--- src/rtl/i2c_slave_rx.sv ---
`default_nettype none
// ============================================================================
//  Module   : i2c_slave_rx
//  Brief    : Write-only I2C slave receiver with a first-word fall-through
//             byte FIFO, fed from oversampled SCL/SDA.
//  Revision : 1.0 - initial release
// ============================================================================
module i2c_slave_rx #(
    parameter logic [6:0] SLAVE_ADDR = 7'h10,
    parameter int         FIFO_DEPTH = 8
) (
    input  logic       core_clk,
    input  logic       core_rst,
    input  logic       scl_i,
    input  logic       sda_i,
    output logic       sda_oe,
    output logic [7:0] rx_data,
    output logic       rx_valid,
    input  logic       rx_ready,
    output logic [4:0] rx_level,
    output logic       busy,
    output logic       addr_hit,
    output logic       overflow
);

    localparam int                 c_PTR_W   = (FIFO_DEPTH > 1) ? $clog2(FIFO_DEPTH) : 1;
    localparam logic [4:0]         c_DEPTH   = 5'(FIFO_DEPTH);
    localparam logic [c_PTR_W-1:0] c_PTR_ONE = c_PTR_W'(1);

    typedef enum logic [2:0] {
        S_IDLE     = 3'd0,
        S_ADDR     = 3'd1,
        S_ADDR_ACK = 3'd2,
        S_DATA     = 3'd3,
        S_DATA_ACK = 3'd4,
        S_IGNORE   = 3'd5
    } state_t;

    // Synchronizers reset to 1 so a reset looks like an idle bus.
    logic r_scl_s1, r_scl_s2, r_scl_d;
    logic r_sda_s1, r_sda_s2, r_sda_d;

    always_ff @(posedge core_clk) begin
        if (core_rst) begin
            r_scl_s1 <= 1'b1;
            r_scl_s2 <= 1'b1;
            r_scl_d  <= 1'b1;
            r_sda_s1 <= 1'b1;
            r_sda_s2 <= 1'b1;
            r_sda_d  <= 1'b1;
        end else begin
            r_scl_s1 <= scl_i;
            r_scl_s2 <= r_scl_s1;
            r_scl_d  <= r_scl_s2;
            r_sda_s1 <= sda_i;
            r_sda_s2 <= r_sda_s1;
            r_sda_d  <= r_sda_s2;
        end
    end

    state_t             r_state;
    logic [3:0]         r_bit_cnt;
    logic [7:0]         r_shift;
    logic               r_sda_oe;
    logic               r_busy;
    logic               r_addr_hit;
    logic               r_overflow;
    logic [7:0]         r_mem [FIFO_DEPTH];
    logic [c_PTR_W-1:0] r_wr_ptr;
    logic [c_PTR_W-1:0] r_rd_ptr;
    logic [4:0]         r_level;

    logic w_scl_rise, w_scl_fall, w_start, w_stop;
    logic w_byte_done, w_full, w_addr_match, w_push, w_pop;

    assign w_scl_rise   = r_scl_s2 & ~r_scl_d;
    assign w_scl_fall   = ~r_scl_s2 & r_scl_d;
    assign w_start      = r_scl_s2 & r_scl_d & r_sda_d & ~r_sda_s2;
    assign w_stop       = r_scl_s2 & r_scl_d & ~r_sda_d & r_sda_s2;
    assign w_byte_done  = w_scl_fall & (r_bit_cnt == 4'd8);
    assign w_full       = (r_level == c_DEPTH);
    assign w_addr_match = (r_shift[7:1] == SLAVE_ADDR) & ~r_shift[0];
    assign w_push       = (r_state == S_DATA) & w_byte_done & ~w_full;
    assign w_pop        = rx_valid & rx_ready;

    always_ff @(posedge core_clk) begin
        if (core_rst) begin
            r_state    <= S_IDLE;
            r_bit_cnt  <= 4'd0;
            r_shift    <= 8'd0;
            r_sda_oe   <= 1'b0;
            r_busy     <= 1'b0;
            r_addr_hit <= 1'b0;
            r_overflow <= 1'b0;
        end else begin
            r_addr_hit <= 1'b0;
            if (w_start) begin
                r_state   <= S_ADDR;
                r_bit_cnt <= 4'd0;
                r_shift   <= 8'd0;
                r_sda_oe  <= 1'b0;
                r_busy    <= 1'b1;
            end else if (w_stop) begin
                r_state  <= S_IDLE;
                r_sda_oe <= 1'b0;
                r_busy   <= 1'b0;
            end else begin
                case (r_state)
                    S_ADDR, S_DATA: begin
                        if (w_scl_rise && (r_bit_cnt != 4'd8)) begin
                            r_shift   <= {r_shift[6:0], r_sda_s2};
                            r_bit_cnt <= r_bit_cnt + 4'd1;
                        end else if (w_byte_done) begin
                            r_bit_cnt <= 4'd0;
                            if (r_state == S_ADDR) begin
                                if (w_addr_match) begin
                                    r_addr_hit <= 1'b1;
                                    r_sda_oe   <= 1'b1;
                                    r_state    <= S_ADDR_ACK;
                                end else begin
                                    r_state <= S_IGNORE;
                                end
                            end else if (!w_full) begin
                                r_sda_oe <= 1'b1;
                                r_state  <= S_DATA_ACK;
                            end else begin
                                // Byte lost: NACK and stay off the bus until the next condition.
                                r_overflow <= 1'b1;
                                r_state    <= S_IGNORE;
                            end
                        end
                    end
                    S_ADDR_ACK, S_DATA_ACK: begin
                        if (w_scl_fall) begin
                            r_sda_oe  <= 1'b0;
                            r_bit_cnt <= 4'd0;
                            r_state   <= S_DATA;
                        end
                    end
                    default: r_sda_oe <= 1'b0;
                endcase
            end
        end
    end

    always_ff @(posedge core_clk) begin
        if (w_push) begin
            r_mem[r_wr_ptr] <= r_shift;
        end
    end

    // Power-of-two depth lets the pointers wrap by natural overflow.
    always_ff @(posedge core_clk) begin
        if (core_rst) begin
            r_wr_ptr <= '0;
            r_rd_ptr <= '0;
            r_level  <= 5'd0;
        end else begin
            if (w_push) begin
                r_wr_ptr <= r_wr_ptr + c_PTR_ONE;
            end
            if (w_pop) begin
                r_rd_ptr <= r_rd_ptr + c_PTR_ONE;
            end
            case ({w_push, w_pop})
                2'b10:   r_level <= r_level + 5'd1;
                2'b01:   r_level <= r_level - 5'd1;
                default: r_level <= r_level;
            endcase
        end
    end

    assign sda_oe   = r_sda_oe;
    assign rx_data  = r_mem[r_rd_ptr];
    assign rx_valid = (r_level != 5'd0);
    assign rx_level = r_level;
    assign busy     = r_busy;
    assign addr_hit = r_addr_hit;
    assign overflow = r_overflow;

endmodule
`default_nettype wire

--- config.mk ---
export PLATFORM = ihp-sg13g2
export DESIGN_NAME = i2c_slave_rx
export DESIGN_NICKNAME = d
export VERILOG_FILES = /design/src/rtl/i2c_slave_rx.sv
export SDC_FILE = /design/constraint.sdc
export NUM_CORES = 1
export LEC_CHECK = 0
export BUFFER_PORTS_ARGS = -buffer_cell sg13g2_buf_2
export CAP_MARGIN = 0
export CORE_ASPECT_RATIO = 1.75
export CORE_MARGIN = 22
export CORE_UTILIZATION = 60
export CTS_CLUSTER_SIZE = 5
export DETAILED_ROUTE_END_ITERATION = 10
export GPL_TIMING_DRIVEN = 0
export PLACE_DENSITY_LB_ADDON = 0.2
export RECOVER_POWER = 25
export SKIP_LAST_GASP = 1
export SLEW_MARGIN = 30
export SYNTH_ARGS = -nofsm -noshare
export SYNTH_HDL_FRONTEND = slang
export SYNTH_SLANG_ARGS = --single-unit
--- constraint.sdc ---
create_clock -name core_clk -period 1.68 [get_ports core_clk]
set_input_delay 0.084 -clock core_clk [delete_from_list [all_inputs] [get_ports core_clk]]
set_output_delay 0.084 -clock core_clk [all_outputs]
set_load 0.05 [all_outputs]
---- Word-level counts from Yosys, hierarchy flattened ----
Memory sizes are Yosys's and may differ from the RTL's. A register that Yosys moved wholly into a read port is not among the register bits.
Cells that the tools add are included.
storage, ports and cells
  ROM bits ................................ 0
  bits in latches ......................... 0
  output and inout port bits .............. 18
  memories kept ........................... 1
  flip-flop bits (word level) ............. 36
  memory bits (writable) .................. 64
operators by class
  mux-type cells .......................... 28
  magnitude comparators ................... 0
  eq/ne operators ......................... 19
  reduce and logical (&&, ||, !) cells .... 17
  add/subtract/negate cells ............... 5
  multipliers ............................. 0
  div/mod/pow operators ................... 0
  shifts and indexed selects .............. 0
  bitwise gates (word level) .............. 24
memories
  name   depth  bits a word  read ports  clocked after memory_dff  wr ports  RTL line  text
  r_mem  8      8            1           1                         1         68        logic [7:0] r_mem [FIFO_DEPTH];
operators with widths
  cell                   count
  $mux W3                7
  $ne A4 B4 Y1 const B   4
  $mux W1                14
  $and A1 B1 Y1          12
  $mux W4                3
  $not A1 Y1             12
  $reduce_and A4 Y1      3
  $pmux W5 S2            1
  $ne A3 B3 Y1 const B   3
  $pmux W4 S2            1
  $eq A7 B5 Y1 const B   1
  $reduce_and A7 Y1      1
  $reduce_or A7 Y1       1
  $add A3 B1 Y3 const B  2
  $eq A3 B2 Y1 const B   2
  $ne A2 B2 Y1 const B   3
  $pmux W3 S2            1
  $reduce_bool A2 Y1     3
  $reduce_or A2 Y1       3
  $add A5 B1 Y5 const B  1
  $eq A5 B4 Y1 const B   1
  $reduce_and A5 Y1      1
  $reduce_bool A5 Y1     1
  $sub A5 B1 Y5 const B  1
  other kinds (11)       11

---- Depth between registers and ports, before layout ----
Gate-level depths: netlist (run 1).
  word-level depth ........................ 9
  gate-level depth with buffers ........... 8
  gate-level depth less buffers ........... 5

---- Least setup slack after synthesis (run 1) ----
No wires, ideal clock.
  path type ............................... reg2reg
  start point ............................. reg r_level[1], in the netlist rx_level[1]
  end point ............................... mem r_mem[2][7]
  data required time ...................... 1558 ps
  stages on the path, launching flop included .. 9
  arrival ................................. 1317 ps
  slack ................................... 241 ps
  cells stage by stage .................... dfrbpq_1 buf_1 nor4_1 nand2_1 nand2_2 buf_8 or4_1 buf_8 mux2_1
on the way
  word-level cells in the longest chain between the ends .. 5
ends and longest elaborated chain
  what                           RTL line  text
  start, declared                71        logic [4:0] r_level;
  start signal, assigned         166       2'b10: r_level <= r_level + 5'd1;
  start signal, assigned         167       2'b01: r_level <= r_level - 5'd1;
  start signal, assigned         168       default: r_level <= r_level;
  $eq A5 B4 Y1                   81        assign w_full = (r_level == c_DEPTH);
  $not A1 Y1                     83        assign w_push = (r_state == S_DATA) & w_byte_done & ~w_full;
  $and A1 B1 Y1                  83
  $mux W1                        147       if (w_push) begin
  $mux W1 (not written as such)  148       r_mem[r_wr_ptr] <= r_shift;
  end, declared                  68
Every way passes these cells.

---- Worst setup path after layout (run 1) ----
  start point ............................. reg r_state[0]
  end point ............................... reg r_shift[4]
on the way
  word-level cells in the longest chain between the ends .. 3
  elaborated cells on any way between the ends .. 4
  those cells by class .................... eq/ne (2); reduce/logical (2)
ends and longest elaborated chain
  what                                          RTL line  text
  start, declared                               61        state_t r_state;
  start signal, assigned                        88        r_state <= S_IDLE;
  start signal, assigned                        98        r_state <= S_ADDR;
  start signal, assigned                        104       r_state <= S_IDLE;
  $eq A3 B2 Y1 or $eq A3 B1 Y1 (tied branches)  108       case (r_state)
  $reduce_or A2 Y1 *                            108
  $reduce_and A3 Y1 (no line) *                 -
  end signal, assigned                          111       r_shift <= {r_shift[6:0], r_sda_s2};
  end, declared                                 63        logic [7:0] r_shift;
Mark *: on every way between the ends. The rest lies on a longest branch, timed or not.
A chain may end at the register's enable or synchronous reset.

==> results of run 1 <==
## what timing repair did
action	in CTS	in global routing
gates resized for setup	11	4
endpoints found under the hold margin	2	1
hold buffers	2	1
setup endpoints to repair	72	61
pin swaps	2	3
setup buffers	2	7
## power by group
| part | internal, W | total, W | switching (W) |
|---|---|---|---|
| clock network | 0.00144 | 0.00215 | 0.000706 |
| logic | 0.0000201 | 0.0000736 | 0.0000535 |
| registers | 0.00331 | 0.00332 | 0.00000311 |
| total | 0.00477 | 0.00554 | 0.000763 |
## cell usage after synthesis (6+ instances only)
master / number / area [sq um]
o21ai_1: 8 / 72.6
nor2b_1: 7 / 63.5
inv_1: 10 / 54.4
nor3_1: 10 / 90.7
buf_1: 19 / 138
or2_1: 10 / 90.7
dfrbpq_1: 103 / 5050
nor2_1: 19 / 138
or4_1: 6 / 87.1
buf_4: 10 / 145
xnor2_1: 6 / 87.1
a21oi_1: 13 / 118
mux4_1: 16 / 610
nand2_1: 7 / 50.8
mux2_1: 85 / 1540
and2_1: 11 / 99.8
## cells by family (layout without fill, tap and decap cells)
group / after synthesis / after routing / share of synthesized area
AND/OR/NAND/NOR: 105 / 105 / 0.116
flip-flops: 103 / 103 / 0.551
XOR/XNOR: 11 / 11 / 0.0174
other: 1 / 103 / 0.000792
buffers and inverters: 48 / 123 / 0.0533
multiplexers: 101 / 101 / 0.235
AO/OA/AOI/OAI: 26 / 26 / 0.0269
## worst reg2reg max path, delay by kind of cell (launching register included)
kind	cells	stage delay, ns
buf+inv	4	0.53
simple gates	4	0.53
flops	1	0.17
mux	1	0.22
## metrics by stage
stage	cells	cell area (sq um)
after floorplan	497	9900
after global placement	518	10100
after detailed placement	536	10200
after CTS	564	11100
after global routing	572	11200
final	572	11200
## final timing paths
kind | slack, ns | depth (start not counted) | end
max | 0.11 | 9 | r_shift[4]
min reg2reg | 0.28 | 2 | overflow
min | 0.07 | 4 | r_rd_ptr[1]
max reg2reg | 0.11 | 9 | r_shift[4]
## flip-flops by register name (all words and copies together) (netlist names), 3 cells and up, named ones only
signal     cells
r_mem         64
r_wr_ptr       3
r_state        3
r_rd_ptr       3
r_shift        8
r_bit_cnt      4
rx_level       5
## cell type report
| class | count | area share |
|---|---|---|
| Clock buffer | 17 | 0.0671 |
| Tie cell | 103 | 0.0669 |
| Sequential cell | 103 | 0.452 |
| Multi-Input combinational cell | 243 | 0.325 |
| Timing Repair Buffer | 51 | 0.0411 |
| Inverter | 12 | 0.00617 |
| Buffer | 34 | 0.0370 |
| Clock inverter | 9 | 0.00439 |
## metal layers
layer   part of all wire  vias up  track usage
Metal5                 0        -            0
Metal4             0.041        0      0.00353
Metal3              0.35       83       0.0929
Metal2              0.61     1487        0.226
Metal1                 -     1753            -
==> results.tsv, run 1 <==
stage	metric	value	unit
run_status	status	complete, but fails checks	
run_status	failing checks	max-fanout violations	
sta	RSZ-0062 raised after global routing	true	
sta	pins over their fanout limit	1	
setup_path	Setup CP Type	flip-flop to flip-flop	
layout	final design utilization	0.738	
setup_path	Slowest Stage Delay on Critical Path	0.23	ns
sta	final setup violating endpoints	0	
synthesis	Main synth FF type	dfrbpq_1	
detailed_routing	# DRC	0	
sta	worst-margin pin slew	0.495	ns
synthesis	Warnings, synthesis	1	
clocking	Max Buffers Root-to-Sink	2	
detailed_routing	initial DRC count	199	
synthesis	mapped cell area	9160	sq um
setup_path	origin of the critical flop-to-flop path	r_state[0]	
pwr	PwrDens	496	nW/um^2
pwr	Leak	323	nW
global_route	first-pass GRT wire length	23400	um
synthesis	#FFs+latches synth	103	
global_route	gr usage total	0.0756	
detailed_routing	via count	3323	
floorplanning	core area	15100	sq um
setup_path	cell mode on critical path	and2_1	
clocking	CTS tree	built	
layout	commonest non-fill, non-tap cells in the layout	tiehi (103), dfrbpq_1 (101), mux2_1 (85)	
sta	skew final	0.00975	ns
layout	# nets final	570	
layout	share of layout cells above drive strength 1	0.126	
placed_design	HPWL Detailed	11100	um
detailed_routing	Metal3 WL post-DR	5270	um
global_route	maximum number of pins on one net before global-route repair	17	
clocking	Sink Count	103	
clocking	total CTS buffers	17	
floorplanning	DIE HEIGHT	207	um
clocking	Root Buffer	buf_8	
sta	period utilization	0.937	
synthesis	post-synthesis sequential area ratio	0.551	
floorplanning	Cell Rows	43	
global_route	grt ovf	0	
synthesis	syn avg cell area	23.2	sq um
detailed_routing	Avg WL per Cell	26.2	um
sta	post-route setup TNS	0	ns
synthesis	post-synth cell types	35	
setup_path	Worst setup SP type	flip-flop	
detailed_routing	DRT antenna net count	0	
setup_path	crit-path max FO	8	
sta	fin worst setup slack	0.106	ns
job	Max Cap Viol	0	
synthesis	post-synthesis cell count	395	
sta	Hold Fails Final Rpt	0	
floorplanning	I/O pin count	23	
sta	Rel. slew slack	0.803	
global_route	initial antenna violation count	0	
floorplanning	die width	137	um
clocking	H-tree depth	4	
placed_design	PortBufs	21	
hold_path	hold wc startpoint	rx_ready	
detailed_routing	Initial DRT Pass Iterations	4	
setup_path	WP buf/inv	4	
pwr	Max rail drop VDD	4.64	mV
floorplanning	Tap Cells	0	
detailed_routing	routed length on Metal4	616	um
setup_path	Critical path origin	r_state[0]	
setup_path	CP Cell Sequence	buf_4 -> buf_4 -> nor2b_1 -> and2_1 -> and2_1 -> buf_1 -> buf_1 -> mux2_1 -> and2_1	
floorplanning	Starting Density	0.605	
setup_path	crit path DAT	1.76	ns
floorplanning	DIE AREA	28500	sq um
global_route	vias in the first global route	3433	
clocking	worst-skew pair later-pin latency	0.30	ns
layout	commonest non-fill, non-tap cell in the layout	tiehi	
clocking	Clock transition at path regs	0.03	ns
detailed_routing	Vias/cell	5.81	
hold_path	Hold Path Class	primary input to flip-flop	
sta	Hold Slack	0.0750	ns
sta	Max Slew Vio Count	0	
layout	area grow syn2layout	21.9	%
placed_design	global placement routability congestion	0.504	
layout	sequential cell area	5050	sq um
placed_design	dpl ws	-0.353	ns
sta	minimum clock period	1.57	ns
layout	area of the multi-input gates	3630	sq um
layout	filler cell count	628	
setup_path	cell family with most CP delay	buffers and inverters	
setup_path	Slowest cell on crit path	buf_1	
pwr	Total Power	0.00554	W
setup_path	Critical Path RT	1.86	ns
layout	ant diodes	0	
setup_path	crit end category	flip-flop	
detailed_routing	DRT Wirelength	15000	um
sta	Max Freq	635	MHz
detailed_routing	Metal2 Wirelength	9120	um
Power figures use the tool's default switching activity.
==> run 2: changes to the inputs <==
--- a/config.mk
+++ b/config.mk
@@ -6,10 +6,9 @@
 export NUM_CORES = 1
 export LEC_CHECK = 0
 export BUFFER_PORTS_ARGS = -buffer_cell sg13g2_buf_2
-export CAP_MARGIN = 0
 export CORE_ASPECT_RATIO = 1.75
 export CORE_MARGIN = 22
-export CORE_UTILIZATION = 60
+export CORE_UTILIZATION = 25
 export CTS_CLUSTER_SIZE = 5
 export DETAILED_ROUTE_END_ITERATION = 10
 export GPL_TIMING_DRIVEN = 0
==> run 2 against run 1 <==
- die area is 97% higher
- critical path depth is 3 lower
- sequential power hardly changed
- flip-flop and latch count stayed put
- the run still ends with max-fanout violations unresolved
- worst hold slack better by 0.015 ns
- via count is 3.5% lower
- cell count is 0.70% lower
- maximum frequency is 2.4% higher
==> results.tsv, run 2 (synthesized netlist as in run 1, its figures left out) <==
stage	metric	value	unit
run_status	status	complete, but fails checks	
run_status	failing checks	max-fanout violations	
sta	minimum clock period	1.54	ns
setup_path	Setup CP Type	flip-flop to output pin	
global_route	vias in the first global route	3505	
sta	period utilization	0.915	
setup_path	crit-path max FO	8	
hold_path	hold wc startpoint	rx_ready	
floorplanning	die width	189	um
pwr	PwrDens	498	nW/um^2
global_route	initial antenna violation count	0	
global_route	grt ovf	0	
pwr	Int Pwr	0.00477	W
detailed_routing	Avg WL per Cell	28.6	um
clocking	Sink Count	103	
sta	RSZ-0062 raised after global routing	false	
setup_path	Worst setup SP type	flip-flop	
sta	Hold Slack	0.0897	ns
detailed_routing	DRT Wirelength	16200	um
hold_path	WHS Path Cells	4	
setup_path	Reg2Reg Setup Slack	0.15	ns
clocking	Max Buffers Root-to-Sink	2	
job	Max Cap Viol	0	
clocking	worst-skew pair later-pin latency	0.29	ns
clocking	CTS tree	built	
detailed_routing	initial DRC count	142	
setup_path	reg2reg end	r_mem[6][6]	
clocking	Root Buffer	buf_8	
sta	Hold Fails Final Rpt	0	
pwr	clock network fraction of design power	0.392	
hold_path	Hold Path Class	primary input to flip-flop	
pwr	switching pwr	0.000798	W
detailed_routing	DRT antenna net count	0	
floorplanning	DIE HEIGHT	297	um
pwr	Max rail drop VDD	4.86	mV
placed_design	PortBufs	21	
clocking	Clock transition at path regs	0.03	ns
layout	# nets final	566	
floorplanning	DIE AREA	56100	sq um
layout	fin cells	568	
layout	area grow syn2layout	22.1	%
sta	pins over their fanout limit	1	
sta	Max Freq	650	MHz
detailed_routing	Vias/cell	5.65	
detailed_routing	via count	3208	
pwr	combinational share of power	0.013	
global_route	gr usage total	0.0409	
pwr	switching fraction of total power	0.143	
floorplanning	Starting Density	0.254	
detailed_routing	# DRC	0	
placed_design	global placement routability congestion	0.486	
setup_path	origin of the critical flop-to-flop path	r_state[2]	
sta	skew final	0.00624	ns
global_route	maximum number of pins on one net before global-route repair	17	
setup_path	cell count of the worst reg-to-reg path	11	
layout	share of layout cells above drive strength 1	0.120	
floorplanning	I/O pin count	23	
global_route	first-pass GRT wire length	25300	um
floorplanning	core area	36000	sq um
setup_path	crit path DAT	1.45	ns
placed_design	Cell Count Post-Placement	536	
layout	Largest register FFs	64	
sta	final setup violating endpoints	0	
layout	filler cell count	2358	
layout	Reg with most FFs	r_mem	
layout	ant diodes	0	
layout	commonest non-fill, non-tap cell in the layout	tiehi	
floorplanning	Tap Cells	0	
sta	worst-margin pin slew	0.527	ns
detailed_routing	Initial DRT Pass Iterations	4	
sta	post-route setup TNS	0	ns
sta	Rel. slew slack	0.790	
pwr	register share of total power	0.595	
layout	commonest non-fill, non-tap cells in the layout	tiehi (103), dfrbpq_1 (102), mux2_1 (85)	
clocking	total CTS buffers	17	
placed_design	HPWL Detailed	12400	um
pwr	Leak	1610	nW
clocking	H-tree depth	4	
setup_path	crit end category	output pin	
floorplanning	Cell Rows	66	
sta	Max Slew Vio Count	0	
setup_path	Critical Path RT	1.60	ns
[run 2: cell types whose count changed in the layout (fill, tap and decap cells not counted)]
cell,previous run,this run
buf_2,20,14
buf_8,7,12
buf_4,13,11
dfrbpq_1,101,102
dfrbpq_2,2,1
dlygate4sd3_1,3,2
[run 2: power by group through the flow]
stage	clock network, W	logic, W	registers, W
6_report	0.00218	0.0000724	0.00332
5_1_grt	0.00233	0.0000842	0.00331
4_1_cts	0.00224	0.0000680	0.00331
3_5_place_dp	0	0.0000648	0.00335
3_3_place_gp	0	0.0000617	0.00335
2_1_floorplan	0	0.0000477	0.00335
[run 2: how the worst max path moves through the flow]
stage | end | from | slack (ns) | cells past startpoint
after floorplan | r_mem[2][7] | rx_level[1] | 0.24 | 8
after global placement | r_mem[7][6] | r_scl_s2 | 0.005 | 7
after detailed placement | r_mem[6][6] | r_state[1] | -0.37 | 10
after CTS | r_mem[6][7] | r_state[1] | 0.0009 | 11
after global routing | rx_data[6] | flip-flop | 0.008 | 6
final | rx_data[6] | flip-flop | 0.14 | 6
[run 2: cell type report]
cell class	count	area [sq um]	area share
buffer	35	455	0.0407
clock buffer	17	749	0.0670
clock inverter	9	49.0	0.00438
inverter	12	68.9	0.00616
multi-input combinational	243	3630	0.325
sequential	103	5050	0.451
tie	103	748	0.0668
timing repair buffer	46	435	0.0389
[run 2: repair_timing]
item / CTS / global route
endpoints found under the setup margin: 72 / 59
hold buffers: 2 / 0
resized for setup: 16 / 7
hold endpoints to repair: 2 / 0
setup buffers: 2 / 3
pin swaps: 1 / 3
[run 2: metrics by stage]
step / cell area (sq um) / util / setup slack, ns / power (W)
floorplan: 9900 / - / 0.241 / 0.00340
global placement: 10100 / 0.280 / 0.00529 / 0.00341
detailed placement: 10200 / 0.284 / -0.366 / 0.00341
CTS: 11100 / 0.309 / 0.000929 / 0.00563
global route: 11200 / 0.310 / 0.00778 / 0.00573
finish: 11200 / 0.310 / 0.142 / 0.00557
[run 2: critical path: stages (launching register included)]
cell and delay, ns:
dfrbpq_1 0.17, buf_1 0.20, buf_2 0.19, buf_4 0.17
mux4_1 0.16, mux2_1 0.12, buf_2 0.14
[run 2: routing by layer]
layer   vias up  GRT usage  wire length, um
Metal5        -          0                0
Metal3       42     0.0577             6440
Metal2     1430      0.112             9510
Metal1     1736          -                -
Metal4        0          0              291
